## src/rtl/mips_cpu_sequencer_if.sv

```systemverilog
`default_nettype none
// ============================================================================
//  Module      : mips_cpu_sequencer_if
//  Description : Bundle of the signals between the CPU sequencer and its
//                surroundings (instruction fields, stall inputs, next-PC,
//                and the state/status outputs).
//  Revision    : 1.0 - initial release
// ----------------------------------------------------------------------------
//  Signals
//    opcode       6   IR[31:26], valid from DECODE onward
//    fncode       6   IR[5:0]
//    regimm       5   IR[20:16]
//    waitrequest  1   memory bus stall
//    muldiv_busy  1   HI/LO unit still computing
//    pc_next      32  value the PC register takes at the next edge
//    state        3   0=HALTED 1=FETCH 2=DECODE 3=EXEC1 4=EXEC2
//    active       1   high unless HALTED
//    illegal      1   sticky: halted on an unsupported instruction
//    instr_count  COUNT_WIDTH retired-instruction count
//  Modports: master (core side driving the sequencer), slave (sequencer)
// ============================================================================
interface mips_cpu_sequencer_if #(
  parameter int COUNT_WIDTH = 32
);
  logic [5:0]             opcode;
  logic [5:0]             fncode;
  logic [4:0]             regimm;
  logic                   waitrequest;
  logic                   muldiv_busy;
  logic [31:0]            pc_next;
  logic [2:0]             state;
  logic                   active;
  logic                   illegal;
  logic [COUNT_WIDTH-1:0] instr_count;

  modport master (
    output opcode, fncode, regimm, waitrequest, muldiv_busy, pc_next,
    input  state, active, illegal, instr_count
  );

  modport slave (
    input  opcode, fncode, regimm, waitrequest, muldiv_busy, pc_next,
    output state, active, illegal, instr_count
  );
endinterface
`default_nettype wire

```

## src/rtl/mips_cpu_sequencer.sv

```systemverilog
`default_nettype none
// ============================================================================
//  Module      : mips_cpu_sequencer
//  Description : Multicycle state sequencer for the CPU core. Classifies each
//                fetched instruction (one-exec, two-exec, illegal), stalls on
//                waitrequest / muldiv_busy, halts on HALT_ADDR or an illegal
//                instruction, and counts retired instructions.
//  Revision    : 1.0 - initial release
// ----------------------------------------------------------------------------
//  Ports
//    clk      in   core clock, rising edge
//    reset_n  in   synchronous active-low reset
//    bus      slave modport of mips_cpu_sequencer_if (instruction fields,
//             stalls, pc_next in; state, active, illegal, instr_count out)
// ============================================================================
module mips_cpu_sequencer #(
  parameter int          COUNT_WIDTH = 32,
  parameter logic [31:0] HALT_ADDR   = 32'h0000_0000
) (
  input  wire                   clk,
  input  wire                   reset_n,
  mips_cpu_sequencer_if.slave   bus
);

  typedef enum logic [2:0] {
    S_HALTED = 3'd0,
    S_FETCH  = 3'd1,
    S_DECODE = 3'd2,
    S_EXEC1  = 3'd3,
    S_EXEC2  = 3'd4
  } state_t;

  typedef enum logic [1:0] {
    CLS_ONE = 2'd0,
    CLS_TWO = 2'd1,
    CLS_ILL = 2'd2
  } cls_t;

  localparam logic [COUNT_WIDTH-1:0] c_COUNT_ONE = {{(COUNT_WIDTH-1){1'b0}}, 1'b1};

  state_t                 r_state;
  state_t                 w_state_nxt;
  cls_t                   r_class;
  logic                   r_is_store;
  logic                   r_is_muldiv;
  logic                   r_is_link;
  logic                   r_illegal;
  logic [COUNT_WIDTH-1:0] r_count;

  cls_t                   w_class;
  logic                   w_is_store;
  logic                   w_is_muldiv;
  logic                   w_is_link;
  logic                   w_retire;
  logic                   w_illegal_set;

  // --------------------------------------------------------------------------
  // Instruction classification (live decode; captured on DECODE -> EXEC1)
  // --------------------------------------------------------------------------
  always_comb begin
    w_class     = CLS_ILL;
    w_is_store  = 1'b0;
    w_is_muldiv = 1'b0;
    w_is_link   = 1'b0;
    case (bus.opcode)
      6'h00: begin
        case (bus.fncode)
          6'h00, 6'h02, 6'h03, 6'h04, 6'h06, 6'h07, 6'h08, 6'h09,
          6'h21, 6'h23, 6'h24, 6'h25, 6'h26, 6'h2A, 6'h2B:
            w_class = CLS_ONE;
          // MFHI/MTHI/MFLO/MTLO/MULT/MULTU/DIV/DIVU wait on the HI/LO unit
          6'h10, 6'h11, 6'h12, 6'h13, 6'h18, 6'h19, 6'h1A, 6'h1B: begin
            w_class     = CLS_ONE;
            w_is_muldiv = 1'b1;
          end
          default: w_class = CLS_ILL;
        endcase
      end
      6'h01: begin
        case (bus.regimm)
          5'h00, 5'h01: w_class = CLS_ONE;
          // BLTZAL/BGEZAL take a second cycle for the link write
          5'h10, 5'h11: begin
            w_class   = CLS_TWO;
            w_is_link = 1'b1;
          end
          default: w_class = CLS_ILL;
        endcase
      end
      6'h02, 6'h03, 6'h04, 6'h05, 6'h06, 6'h07,
      6'h09, 6'h0A, 6'h0B, 6'h0C, 6'h0D, 6'h0E, 6'h0F:
        w_class = CLS_ONE;
      6'h20, 6'h21, 6'h22, 6'h23, 6'h24, 6'h25, 6'h26:
        w_class = CLS_TWO;
      6'h28, 6'h29, 6'h2B: begin
        w_class    = CLS_ONE;
        w_is_store = 1'b1;
      end
      default: w_class = CLS_ILL;
    endcase
  end

  // --------------------------------------------------------------------------
  // Next-state logic
  // --------------------------------------------------------------------------
  always_comb begin
    w_state_nxt   = r_state;
    w_retire      = 1'b0;
    w_illegal_set = 1'b0;
    case (r_state)
      S_HALTED: w_state_nxt = S_HALTED;
      S_FETCH: begin
        if (!bus.waitrequest) begin
          w_state_nxt = S_DECODE;
        end
      end
      S_DECODE: begin
        if (w_class == CLS_ILL) begin
          w_state_nxt   = S_HALTED;
          w_illegal_set = 1'b1;
        end else begin
          w_state_nxt = S_EXEC1;
        end
      end
      S_EXEC1: begin
        case (r_class)
          CLS_TWO: begin
            // link branches never touch memory, so they ignore waitrequest
            if (r_is_link || !bus.waitrequest) begin
              w_state_nxt = S_EXEC2;
            end
          end
          CLS_ONE: begin
            if (!((r_is_store && bus.waitrequest) ||
                  (r_is_muldiv && bus.muldiv_busy))) begin
              w_retire = 1'b1;
            end
          end
          default: w_state_nxt = S_FETCH;
        endcase
      end
      S_EXEC2: w_retire = 1'b1;
      default: w_state_nxt = S_FETCH;
    endcase
    // Halt address is only looked at on the retiring edge
    if (w_retire) begin
      w_state_nxt = (bus.pc_next == HALT_ADDR) ? S_HALTED : S_FETCH;
    end
  end

  // --------------------------------------------------------------------------
  // State, class and status registers
  // --------------------------------------------------------------------------
  always_ff @(posedge clk) begin
    if (!reset_n) begin
      r_state     <= S_FETCH;
      r_class     <= CLS_ONE;
      r_is_store  <= 1'b0;
      r_is_muldiv <= 1'b0;
      r_is_link   <= 1'b0;
      r_illegal   <= 1'b0;
      r_count     <= '0;
    end else begin
      r_state <= w_state_nxt;
      if (r_state == S_DECODE && w_class != CLS_ILL) begin
        r_class     <= w_class;
        r_is_store  <= w_is_store;
        r_is_muldiv <= w_is_muldiv;
        r_is_link   <= w_is_link;
      end
      if (w_illegal_set) begin
        r_illegal <= 1'b1;
      end
      if (w_retire) begin
        r_count <= r_count + c_COUNT_ONE;
      end
    end
  end

  assign bus.state       = r_state;
  assign bus.active      = (r_state != S_HALTED);
  assign bus.illegal     = r_illegal;
  assign bus.instr_count = r_count;

endmodule
`default_nettype wire
```

## src/flat_wrapper.sv

```systemverilog
// flat-port wrapper written by rule: the top's interface ports become plain ports
module mips_cpu_sequencer_flat 
#(
  parameter int          COUNT_WIDTH = 32,
  parameter logic [31:0] HALT_ADDR   = 32'h0000_0000
)
  (clk, reset_n, bus_opcode, bus_fncode, bus_regimm, bus_waitrequest, bus_muldiv_busy, bus_pc_next, bus_state, bus_active, bus_illegal, bus_instr_count);
  mips_cpu_sequencer_if #(.COUNT_WIDTH(COUNT_WIDTH)) bus_i ();
  input  wire clk;
  input  wire reset_n;
  input wire logic [$bits(bus_i.opcode)-1:0] bus_opcode;
  input wire logic [$bits(bus_i.fncode)-1:0] bus_fncode;
  input wire logic [$bits(bus_i.regimm)-1:0] bus_regimm;
  input wire logic [$bits(bus_i.waitrequest)-1:0] bus_waitrequest;
  input wire logic [$bits(bus_i.muldiv_busy)-1:0] bus_muldiv_busy;
  input wire logic [$bits(bus_i.pc_next)-1:0] bus_pc_next;
  output wire logic [$bits(bus_i.state)-1:0] bus_state;
  output wire logic [$bits(bus_i.active)-1:0] bus_active;
  output wire logic [$bits(bus_i.illegal)-1:0] bus_illegal;
  output wire logic [$bits(bus_i.instr_count)-1:0] bus_instr_count;
  assign bus_i.opcode = bus_opcode;
  assign bus_i.fncode = bus_fncode;
  assign bus_i.regimm = bus_regimm;
  assign bus_i.waitrequest = bus_waitrequest;
  assign bus_i.muldiv_busy = bus_muldiv_busy;
  assign bus_i.pc_next = bus_pc_next;
  assign bus_state = bus_i.state;
  assign bus_active = bus_i.active;
  assign bus_illegal = bus_i.illegal;
  assign bus_instr_count = bus_i.instr_count;
  mips_cpu_sequencer #(.COUNT_WIDTH(COUNT_WIDTH), .HALT_ADDR(HALT_ADDR)) u_core (.clk(clk), .reset_n(reset_n), .bus(bus_i));
endmodule
```

## config.mk

```make
export PLATFORM = asap7
export DESIGN_NAME = mips_cpu_sequencer_flat
export DESIGN_NICKNAME = d
export VERILOG_FILES = /design/src/rtl/mips_cpu_sequencer_if.sv /design/src/rtl/mips_cpu_sequencer.sv /design/src/flat_wrapper.sv
export SDC_FILE = /design/constraint.sdc
export NUM_CORES = 1
export LEC_CHECK = 0
export BUFFER_PORTS_ARGS = -buffer_cell BUFx2_ASAP7_75t_R
export CORE_MARGIN = 1
export CORE_UTILIZATION = 46
export CORNER = BC
export CTS_BUF_LIST = BUFx16f_ASAP7_75t_R
export CTS_CLUSTER_SIZE = 10
export DETAILED_ROUTE_END_ITERATION = 10
export PLACE_DENSITY = 0.88
export SKIP_LAST_GASP = 1
export SLEW_MARGIN = 20
export SYNTH_ARGS = -nofsm -noshare
export SYNTH_HDL_FRONTEND = slang
export SYNTH_SLANG_ARGS = --single-unit
```

## constraint.sdc

```tcl
# times in ps, capacitances in fF
create_clock -name clk -period 250 [get_ports clk]
set_input_delay 62.5 -clock clk [delete_from_list [all_inputs] [get_ports clk]]
set_output_delay 62.5 -clock clk [all_outputs]
set_load 5 [all_outputs]
```

==> results of run 1 <==
==> cells by family (layout without fill, tap and decap cells) <==
logic type / count (synthesis) / after routing / synth area share, %
compound gates: 44 / 44 / 15.3
xor+xnor: 9 / 9 / 4.33
buf+inv: 64 / 166 / 9.79
flops: 41 / 41 / 35.9
simple gates: 123 / 123 / 34.8
==> metal layers <==
| metal | share of wire [%] | vias to the layer above | wire length (um) | global-route usage [%] |
|---|---|---|---|---|
| M5 | 7.7 | 0 | 52 | 4.24 |
| M2 | 38 | 1440 | 260 | 16.3 |
| M1 | - | 1180 | - | - |
| M6 | 0 | 0 | 0 | 0 |
| M3 | 45 | 176 | 304 | 14.2 |
| M4 | 8.7 | 56 | 59 | 2.39 |
| M7 | 0 | - | 0 | 0 |
==> power by group <==
group | internal [mW] | switching, mW
sequential | 0.257 | 0.00502
clock | 0.219 | 0.100
combinational | 0.0515 | 0.0538
==> sequential cells by signal, summed over array words and instances (netlist names) <==
name / flops
u_core.bus.illegal: 1
u_core.bus.instr_count: 32
u_core.bus.state: 3
u_core.r_class: 2
u_core.r_is_link: 1
u_core.r_is_muldiv: 1
u_core.r_is_store: 1
==> cells in the final DEF, fill, tap and decap left out, types with 11 or more instances in the layout <==
cell | Yosys | layout
AND2x2 | 16 | 16
AND3x1 | 25 | 25
DFFHQNx1 | 41 | 41
NAND2x1 | 13 | 13
BUFx2 | 9 | 88
OR4x1 | 20 | 20
OR5x1 | 11 | 11
OA211x2 | 12 | 12
INVx1 | 53 | 53
BUFx3 | 0 | 18
OR3x1 | 19 | 19
OAI21x1 | 12 | 12
==> worst paths after layout <==
kind / from / cells past startpoint / end
worst max-delay path: u_core.bus.instr_count[9] / 7 / u_core.bus.instr_count[24]
worst min-delay path: u_core.bus.instr_count[30] / 1 / u_core.bus.instr_count[30]
worst max register to register: u_core.bus.instr_count[9] / 7 / u_core.bus.instr_count[24]
worst min register to register: u_core.bus.instr_count[30] / 1 / u_core.bus.instr_count[30]
==> stage by stage <==
step	setup slack (ps)	hold slack, ps	instances
6_report	9.50	39.9	445
5_1_grt	5.25	41.4	445
4_1_cts	9.32	39.7	445
2_1_floorplan	2.75	37.4	281
3_5_place_dp	5.12	39.2	438
3_3_place_gp	7.73	38.9	438
==> area by class of cell <==
type | count | area, um2
Fill cell | 376 | 26.8
Multi-Input combinational cell | 176 | 18.1
Sequential cell | 41 | 12.0
Timing Repair Buffer | 106 | 7.99
Inverter | 53 | 2.32
Clock buffer | 6 | 1.92
Tap cell | 62 | 1.81
Clock inverter | 1 | 0.0583
==> metrics.txt, run 1 <==
Worst Tran Pin Value=95.2 ps; io pins=90; clk root buf=BUFx16f; Async SR Flop Fraction=0%; slowest stage delay, CP=38 ps; area leader, netlist=DFFHQNx1; Core Footprint=71.0 um2; Die X=10.5 um; DR vias/cell=6.41; drt pass-1 iters=3; Setup Viol. Count Final=0; Final ANT Viol Nets=0; TritonCTS buffer count=5; syn_area_per_cell=0.119 um2; CP arrival=264 ps; WL per Instance=1.52 um; slowest CP cell=DFFHQNx1; ratio of cells with drive above 1 in the final layout=42.6%; Post-CTS Resized=0; f_max=4.16 GHz; worst vdd ir=4.65 mV; CTS tree=built; # clock sinks=41; clock-pin slew of the registers on the worst-case setup and hold paths=10 ps; Max Slew Vio Count=0; Die Span Y=10.5 um; most instantiated cells after synthesis=INVx1, DFFHQNx1, AND3x1; # Post-CTS Setup Buffers=0; synth-to-layout area growth=32.5%; final net count=436; status=finished, final reports clean; overflow left after global routing=0; Worst-Skew Late Latency=31 ps; Buf+Inv Stages, Crit Path=1; final hold viol count=0; Yosys Warn Count=1; setup_tns=0 ps; Area after DPL=42.2 um2; drt total wl=677 um; Hold Buf Count CTS=0; largest net degree at the start of global routing=39; post-synth top area share=35.9%; Post-Syn Instances=281; Vias=2852; Post-Syn Nets=334; Hold Crit Class=flop to flop; row count=31; first-pass GRT wire length=1130 um; CP Cell Sequence=OR4x1, OR4x1, OR4x1, OR4x1, BUFx3, XNOR2x2, AND2x2; Layout Utilization=62.3%; DPL Wire Length=554 um; final worst-path cycle share=96.2%; GPL Wtd Cong=0.541; CP Max Fanout=7; top cells by area, synth=DFFHQNx1, INVx1, AND3x1; Seq/Total Area, Yosys=35.9%; power density over cell area=15600 nW/um2; CP Launch Type=flop; MaxCap Viol Count=0; clock skew=1.96 ps; area of the die=111 um2; relative slew slack=70.3%; slack of the worst reg-to-reg path=9 ps; clock tree buffer depth=2; 1st-iter DRT viols=80; family with the most delay on the worst path=simple AND/OR/NAND/NOR gates; Netlist cell types=26; #FFs+latches synth=41; PortBufs=88; Worst setup EP type=flop; # DRC=0; Power Total=687 uW; H-tree depth=2; Final Instance Area=44.2 um2; diode count=0; Primary FF master, synth=DFFHQNx1; Data required, critical path=273 ps; critical path's most frequent cell=OR4x1; min Tclk post-route=241 ps; CP Class=flop to flop; GRT Util Overall=7.56%; Synth Cell Area=33.3 um2; P_leak=29.3 nW; vias in the first global route=2793; RSZ-0062 raised after global routing=false; initial core utilization=47.0%; most common cell in the netlist=INVx1
(Power assumes the default switching activity.)
==> inputs of run 2 (changes only) <==
--- a/config.mk
+++ b/config.mk
@@ -13,6 +13,7 @@
 export CTS_CLUSTER_SIZE = 10
 export DETAILED_ROUTE_END_ITERATION = 10
 export PLACE_DENSITY = 0.88
+export RECOVER_POWER = 25
 export SKIP_LAST_GASP = 1
 export SLEW_MARGIN = 20
 export SYNTH_ARGS = -nofsm -noshare
==> run 2 against run 1 <==
  * Sequential share of layout area about the same
  * Design area is essentially flat
  * Combinational power about the same
  * Register-to-register slack hardly changed
  * Critical path type unchanged
  * Critical path depth unchanged
  * Setup slack improved by 0.58 ps
  * Highest routed layer unchanged
==> metrics.txt, run 2 (synthesis gave the netlist of run 1 again) <==
CP Launch Type=flop; Worst Tran Pin Value=95.2 ps (unchanged); Die X=10.5 um (unchanged); f_max=4.17 GHz (+0.24%); Data required, critical path=273 ps (about the same); most common cell after layout, fill and taps aside=BUFx2; # DRC=0 (unchanged); Final ANT Viol Nets=0 (unchanged); worst vdd ir=4.65 mV (unchanged); CP arrival=263 ps (about the same); WL per Instance=1.52 um (unchanged); TritonCTS buffer count=5 (unchanged); GPL Wtd Cong=0.541 (unchanged); PortBufs=88 (unchanged); Post-CTS Resized=0 (unchanged); GRT Util Overall=7.56% (unchanged); final hold viol count=0 (unchanged); relative slew slack=70.3% (unchanged); final worst-path cycle share=96.0% (-0.23 points); Max Slew Vio Count=0 (unchanged); area of the die=111 um2 (unchanged); Setup Viol. Count Final=0 (unchanged); Fillers=376 (unchanged); clock tree buffer depth=2 (unchanged); MaxCap Viol Count=0 (unchanged); CP Max Fanout=7 (unchanged); P_leak=29.3 nW (-0.18%); final net count=436 (unchanged); Die Span Y=10.5 um (unchanged); CP Class=flop to flop; overflow left after global routing=0 (unchanged); clock skew=1.96 ps (unchanged); Hold Worst Slack=39.9 ps (unchanged); critical path's most frequent cell=OR4x1; Worst setup EP type=flop; power density over cell area=15600 nW/um2 (about the same); status=finished, final reports clean; Hold Buf Count CTS=0 (unchanged); Core Footprint=71.0 um2 (unchanged); RSZ-0062 raised after global routing=false; vias in the first global route=2793 (unchanged); clock-pin slew of the registers on the worst-case setup and hold paths=10 ps (about the same); setup_tns=0 ps (unchanged); H-tree depth=2 (unchanged); slowest CP cell=DFFHQNx1; Vias=2852 (unchanged); min Tclk post-route=240 ps (-0.580 ps); ratio of cells with drive above 1 in the final layout=42.6% (unchanged); io pins=90 (unchanged); # clock sinks=41 (unchanged); most frequent cells in the layout=BUFx2, INVx1, DFFHQNx1; first-pass GRT wire length=1130 um (unchanged); largest net degree at the start of global routing=39 (unchanged); slowest stage delay, CP=37 ps (about the same); DPL Wire Length=554 um (unchanged); DR vias/cell=6.41 (unchanged); row count=31 (unchanged); synth-to-layout area growth=32.4% (about the same); initial core utilization=47.0% (unchanged); # Post-CTS Setup Buffers=0 (unchanged); CTS tree=built; Worst-Skew Late Latency=31 ps (about the same); 1st-iter DRT viols=80 (unchanged); CP Cell Sequence=OR4x1, OR4x1, OR4x1, OR4x1, BUFx3, XNOR2x2, AND2x2; clk root buf=BUFx16f; max reg flops=32 (unchanged); drt pass-1 iters=3 (unchanged); diode count=0 (unchanged); Power Total=687 uW (about the same); Hold Crit Class=flop to flop; drt total wl=677 um (unchanged)
-- run 2: final cells by class --
cell class / instances / area [um2] / area share, %
Multi-Input combinational cell: 176 / 18.1 / 41.0
Sequential cell: 41 / 12.0 / 27.1
Timing Repair Buffer: 106 / 7.98 / 18.1
Inverter: 53 / 2.32 / 5.25
Clock buffer: 6 / 1.92 / 4.36
Tap cell: 62 / 1.81 / 4.09
Clock inverter: 1 / 0.0583 / 0.132
-- run 2: worst paths after layout --
kind                                   start  slack, ps  cells past startpoint                    endpoint
setup reg to reg   u_core.bus.instr_count[9]         10                      7  u_core.bus.instr_count[24]
hold / removal    u_core.bus.instr_count[30]         40                      1  u_core.bus.instr_count[30]
setup / recovery   u_core.bus.instr_count[9]         10                      7  u_core.bus.instr_count[24]
hold reg to reg   u_core.bus.instr_count[30]         40                      1  u_core.bus.instr_count[30]
-- run 2: where the power goes --
part	leakage (nW)	switching, mW	internal (mW)
Sequential	6.74	0.00502	0.257
Clock	1.99	0.100	0.219
Combinational	20.5	0.0538	0.0515
Total	29.3	0.159	0.528
-- run 2: layer usage --
layer / wire [um] / GRT usage [%] / up-vias / share of wire [%]
M7: 0 / 0 / - / 0
M6: 0 / 0 / 0 / 0
M5: 52 / 4.24 / 0 / 7.7
M4: 59 / 2.39 / 56 / 8.7
M3: 304 / 14.2 / 176 / 45
M2: 260 / 16.3 / 1440 / 38
M1: - / - / 1180 / -
-- run 2: critical path: cells and delay by family (launching register included) --
kind	cells	cell delay (ps)
XOR/XNOR	1	22
buffers and inverters	1	20
flip-flops	1	37
AND/OR/NAND/NOR	5	150
-- run 2: stage by stage --
stage	utilization, %	setup slack (ps)	area (um2)	instances
CTS	62.3	9.32	44.2	445
global placement	59.5	7.73	42.2	438
floorplan	-	2.75	33.3	281
global route	62.2	5.47	44.2	445
detailed placement	59.5	5.12	42.2	438
finish	62.2	10.1	44.2	445
==> inputs of run 3 (changes only) <==
--- a/config.mk
+++ b/config.mk
@@ -6,6 +6,7 @@
 export NUM_CORES = 1
 export LEC_CHECK = 0
 export BUFFER_PORTS_ARGS = -buffer_cell BUFx2_ASAP7_75t_R
+export CORE_ASPECT_RATIO = 2
 export CORE_MARGIN = 1
 export CORE_UTILIZATION = 46
 export CORNER = BC
==> run 3 against run 2 <==
  * Global-route usage grew 0.27 points
  * Die area grew 1.9%
  * Via count shrank 0.42%
  * Count of clock-buffer cells in the layout is the same
  * Sequential cell count is the same
  * Register-to-register slack is essentially flat
  * Critical path type unchanged
  * Sequential share of layout area shrank 0.53 points
  * Highest routed layer unchanged
  * Clock skew grew 1.2 ps
  * Critical path depth is the same
  * Non-clock buffer count shrank 1
==> metrics.txt, run 3 (synthesis gave the netlist of run 1 again) <==
status=finished, final reports clean; CP Class=flop to flop; row count=44 (+42%); worst-case hold path end point=u_core.bus.instr_count[30]; final net count=435 (-0.23%); drt pass-1 iters=4 (+1); FF-to-FF Start=u_core.bus.instr_count[9]; # Post-CTS Setup Buffers=0 (unchanged); min Tclk post-route=241 ps (+0.754 ps); Hold Buf Count CTS=0 (unchanged); ratio of cells with drive above 1 in the final layout=42.6% (unchanged); Fillers=369 (-1.9%); Final ANT Viol Nets=0 (unchanged); diode count=0 (unchanged); Worst setup EP type=flop; first-pass GRT wire length=1160 um (+3.3%); final worst-path cycle share=96.3% (+0.30 points); io pins=90 (unchanged); switching power=167 uW (+4.6%); max reg flops=32 (unchanged); clk root buf=BUFx16f; CP Max Fanout=7 (unchanged); Setup WS post-layout=9.32 ps (-0.754 ps); GRT Util Overall=7.83% (+0.27 points); Vias=2840 (-0.42%); Place WS=6.63 ps (+1.51 ps); f_max=4.15 GHz (-0.31%); P_leak=29.5 nW (+0.66%); Comb power frac=15.0% (-0.3 points); PortBufs=88 (unchanged); most common cell after layout, fill and taps aside=BUFx2; worst vdd ir=5.37 mV (+16%); Hold Crit Start=u_core.bus.instr_count[30]; Power Total=696 uW (+1.3%); Int Pwr=529 uW (+0.29%); Max Slew Vio Count=0 (unchanged); Core Footprint=71.2 um2 (+0.35%); initial core utilization=46.8% (-0.16 points); H-tree depth=2 (unchanged); clock tree buffer depth=2 (unchanged); most frequent cells in the layout=BUFx2, INVx1, DFFHQNx1; clock-pin slew of the registers on the worst-case setup and hold paths=9 ps (about the same); # clock sinks=41 (unchanged); worst reg2reg path depth=7 (unchanged); Critical R2R Capture=u_core.bus.instr_count[24]; GPL Wtd Cong=0.533 (-1.5%); # DRC=0 (unchanged); setup_tns=0 ps (unchanged); Reg power frac=37.8% (-0.4 points); RSZ-0062 raised after global routing=false; area of the multi-input gates=18.1 um2 (unchanged); Worst Tran Pin Value=85.0 ps (-10.2 ps); Worst-Skew Late Latency=33 ps (+2 ps); FF/Latch Area=12.0 um2 (unchanged); power density over cell area=15500 nW/um2 (-0.67%); CP arrival=263 ps (about the same); Die X=8.02 um (-24%); CTS tree=built; Post-CTS Resized=0 (unchanged); Die Span Y=14.0 um (+34%); 1st-iter DRT viols=39 (-51%); slack of the worst reg-to-reg path=9 ps (about the same); relative slew slack=73.4% (+3.2 points); Setup Viol. Count Final=0 (unchanged); Net Sw Frac=23.9% (+0.77 points); Data required, critical path=272 ps (about the same); clock skew=3.20 ps (+1.24 ps); MaxCap Viol Count=0 (unchanged); CP Launch Type=flop; DR vias/cell=6.03 (-5.9%); placed insts=463 (+5.7%); drt total wl=705 um (+4.1%); Area after DPL=43.0 um2 (+1.9%); overflow left after global routing=0 (unchanged); synth-to-layout area growth=35.1%; vias in the first global route=2943 (+5.4%); WHS Path Cells=1 (unchanged); largest net degree at the start of global routing=33 (-15%); clock power share=47.2% (+0.7 points); non-filler instance count after layout=471 (+5.8%); TritonCTS buffer count=5 (unchanged); final hold viol count=0 (unchanged); DPL Wire Length=584 um (+5.4%); Hold Crit Class=flop to flop; area of the die=113 um2 (+1.9%); WL per Instance=1.50 um (-1.6%); Final Instance Area=45.0 um2 (+2.0%)
run 3: cell types whose count changed in the layout (fill, tap and decap cells not counted):
cell | before | now
BUFx2 | 89 | 88
BUFx3 | 17 | 15
BUFx6f | 0 | 2
INVx3 | 0 | 1
run 3: how the worst max path moves through the flow:
| stage | start | end | slack, ps | depth (start not counted) |
|---|---|---|---|---|
| floorplan | u_core.bus.instr_count[6] | u_core.bus.instr_count[30] | 3 | 7 |
| global placement | u_core.bus.instr_count[9] | u_core.bus.instr_count[24] | 9 | 7 |
| detailed placement | u_core.bus.instr_count[9] | u_core.bus.instr_count[24] | 7 | 7 |
| CTS | u_core.bus.instr_count[9] | u_core.bus.instr_count[24] | 10 | 7 |
| global route | u_core.bus.instr_count[9] | u_core.bus.instr_count[24] | 5 | 7 |
| finish | u_core.bus.instr_count[9] | u_core.bus.instr_count[24] | 9 | 7 |
run 3: per-layer routing:
layer / vias to the layer above / GRT usage [%] / wire length, um / part of all wire [%]
M5: 0 / 5.49 / 69 / 9.8
M6: 0 / 0 / 0 / 0
M3: 167 / 18.2 / 382 / 54
M2: 1430 / 12.1 / 204 / 29
M1: 1179 / - / - / -
M7: - / 0 / 0 / 0
M4: 64 / 2.20 / 49 / 7.0
run 3: layout make-up:
type | instances | area share [%]
clock buffer | 6 | 4.27
clock inverter | 2 | 0.291
inverter | 53 | 5.15
multi-input combinational | 176 | 40.2
sequential | 41 | 26.5
tap | 88 | 5.70
timing repair buffer | 105 | 17.8
run 3: worst max-delay path, cell delays in order, from the launching register on:
cell      delay (ps)
DFFHQNx1          38
OR4x1             35
OR4x1             38
OR4x1             33
OR4x1             33
BUFx6f            18
XNOR2x2           21
AND2x2            14
run 3: power groups by stage:
stage / Sequential, mW / Clock, mW / Combinational [mW]
floorplan: 0.267 / 0 / 0.0696
global placement: 0.269 / 0 / 0.103
detailed placement: 0.269 / 0 / 0.104
CTS: 0.263 / 0.331 / 0.104
global route: 0.263 / 0.338 / 0.109
finish: 0.263 / 0.329 / 0.104
run 3: through the flow:
step	hold WS [ps]	util, %
6_report	39.5	63.2
5_1_grt	40.2	63.2
4_1_cts	39.2	63.2
3_5_place_dp	39.0	60.4
3_3_place_gp	38.8	60.4
2_1_floorplan	37.4	-
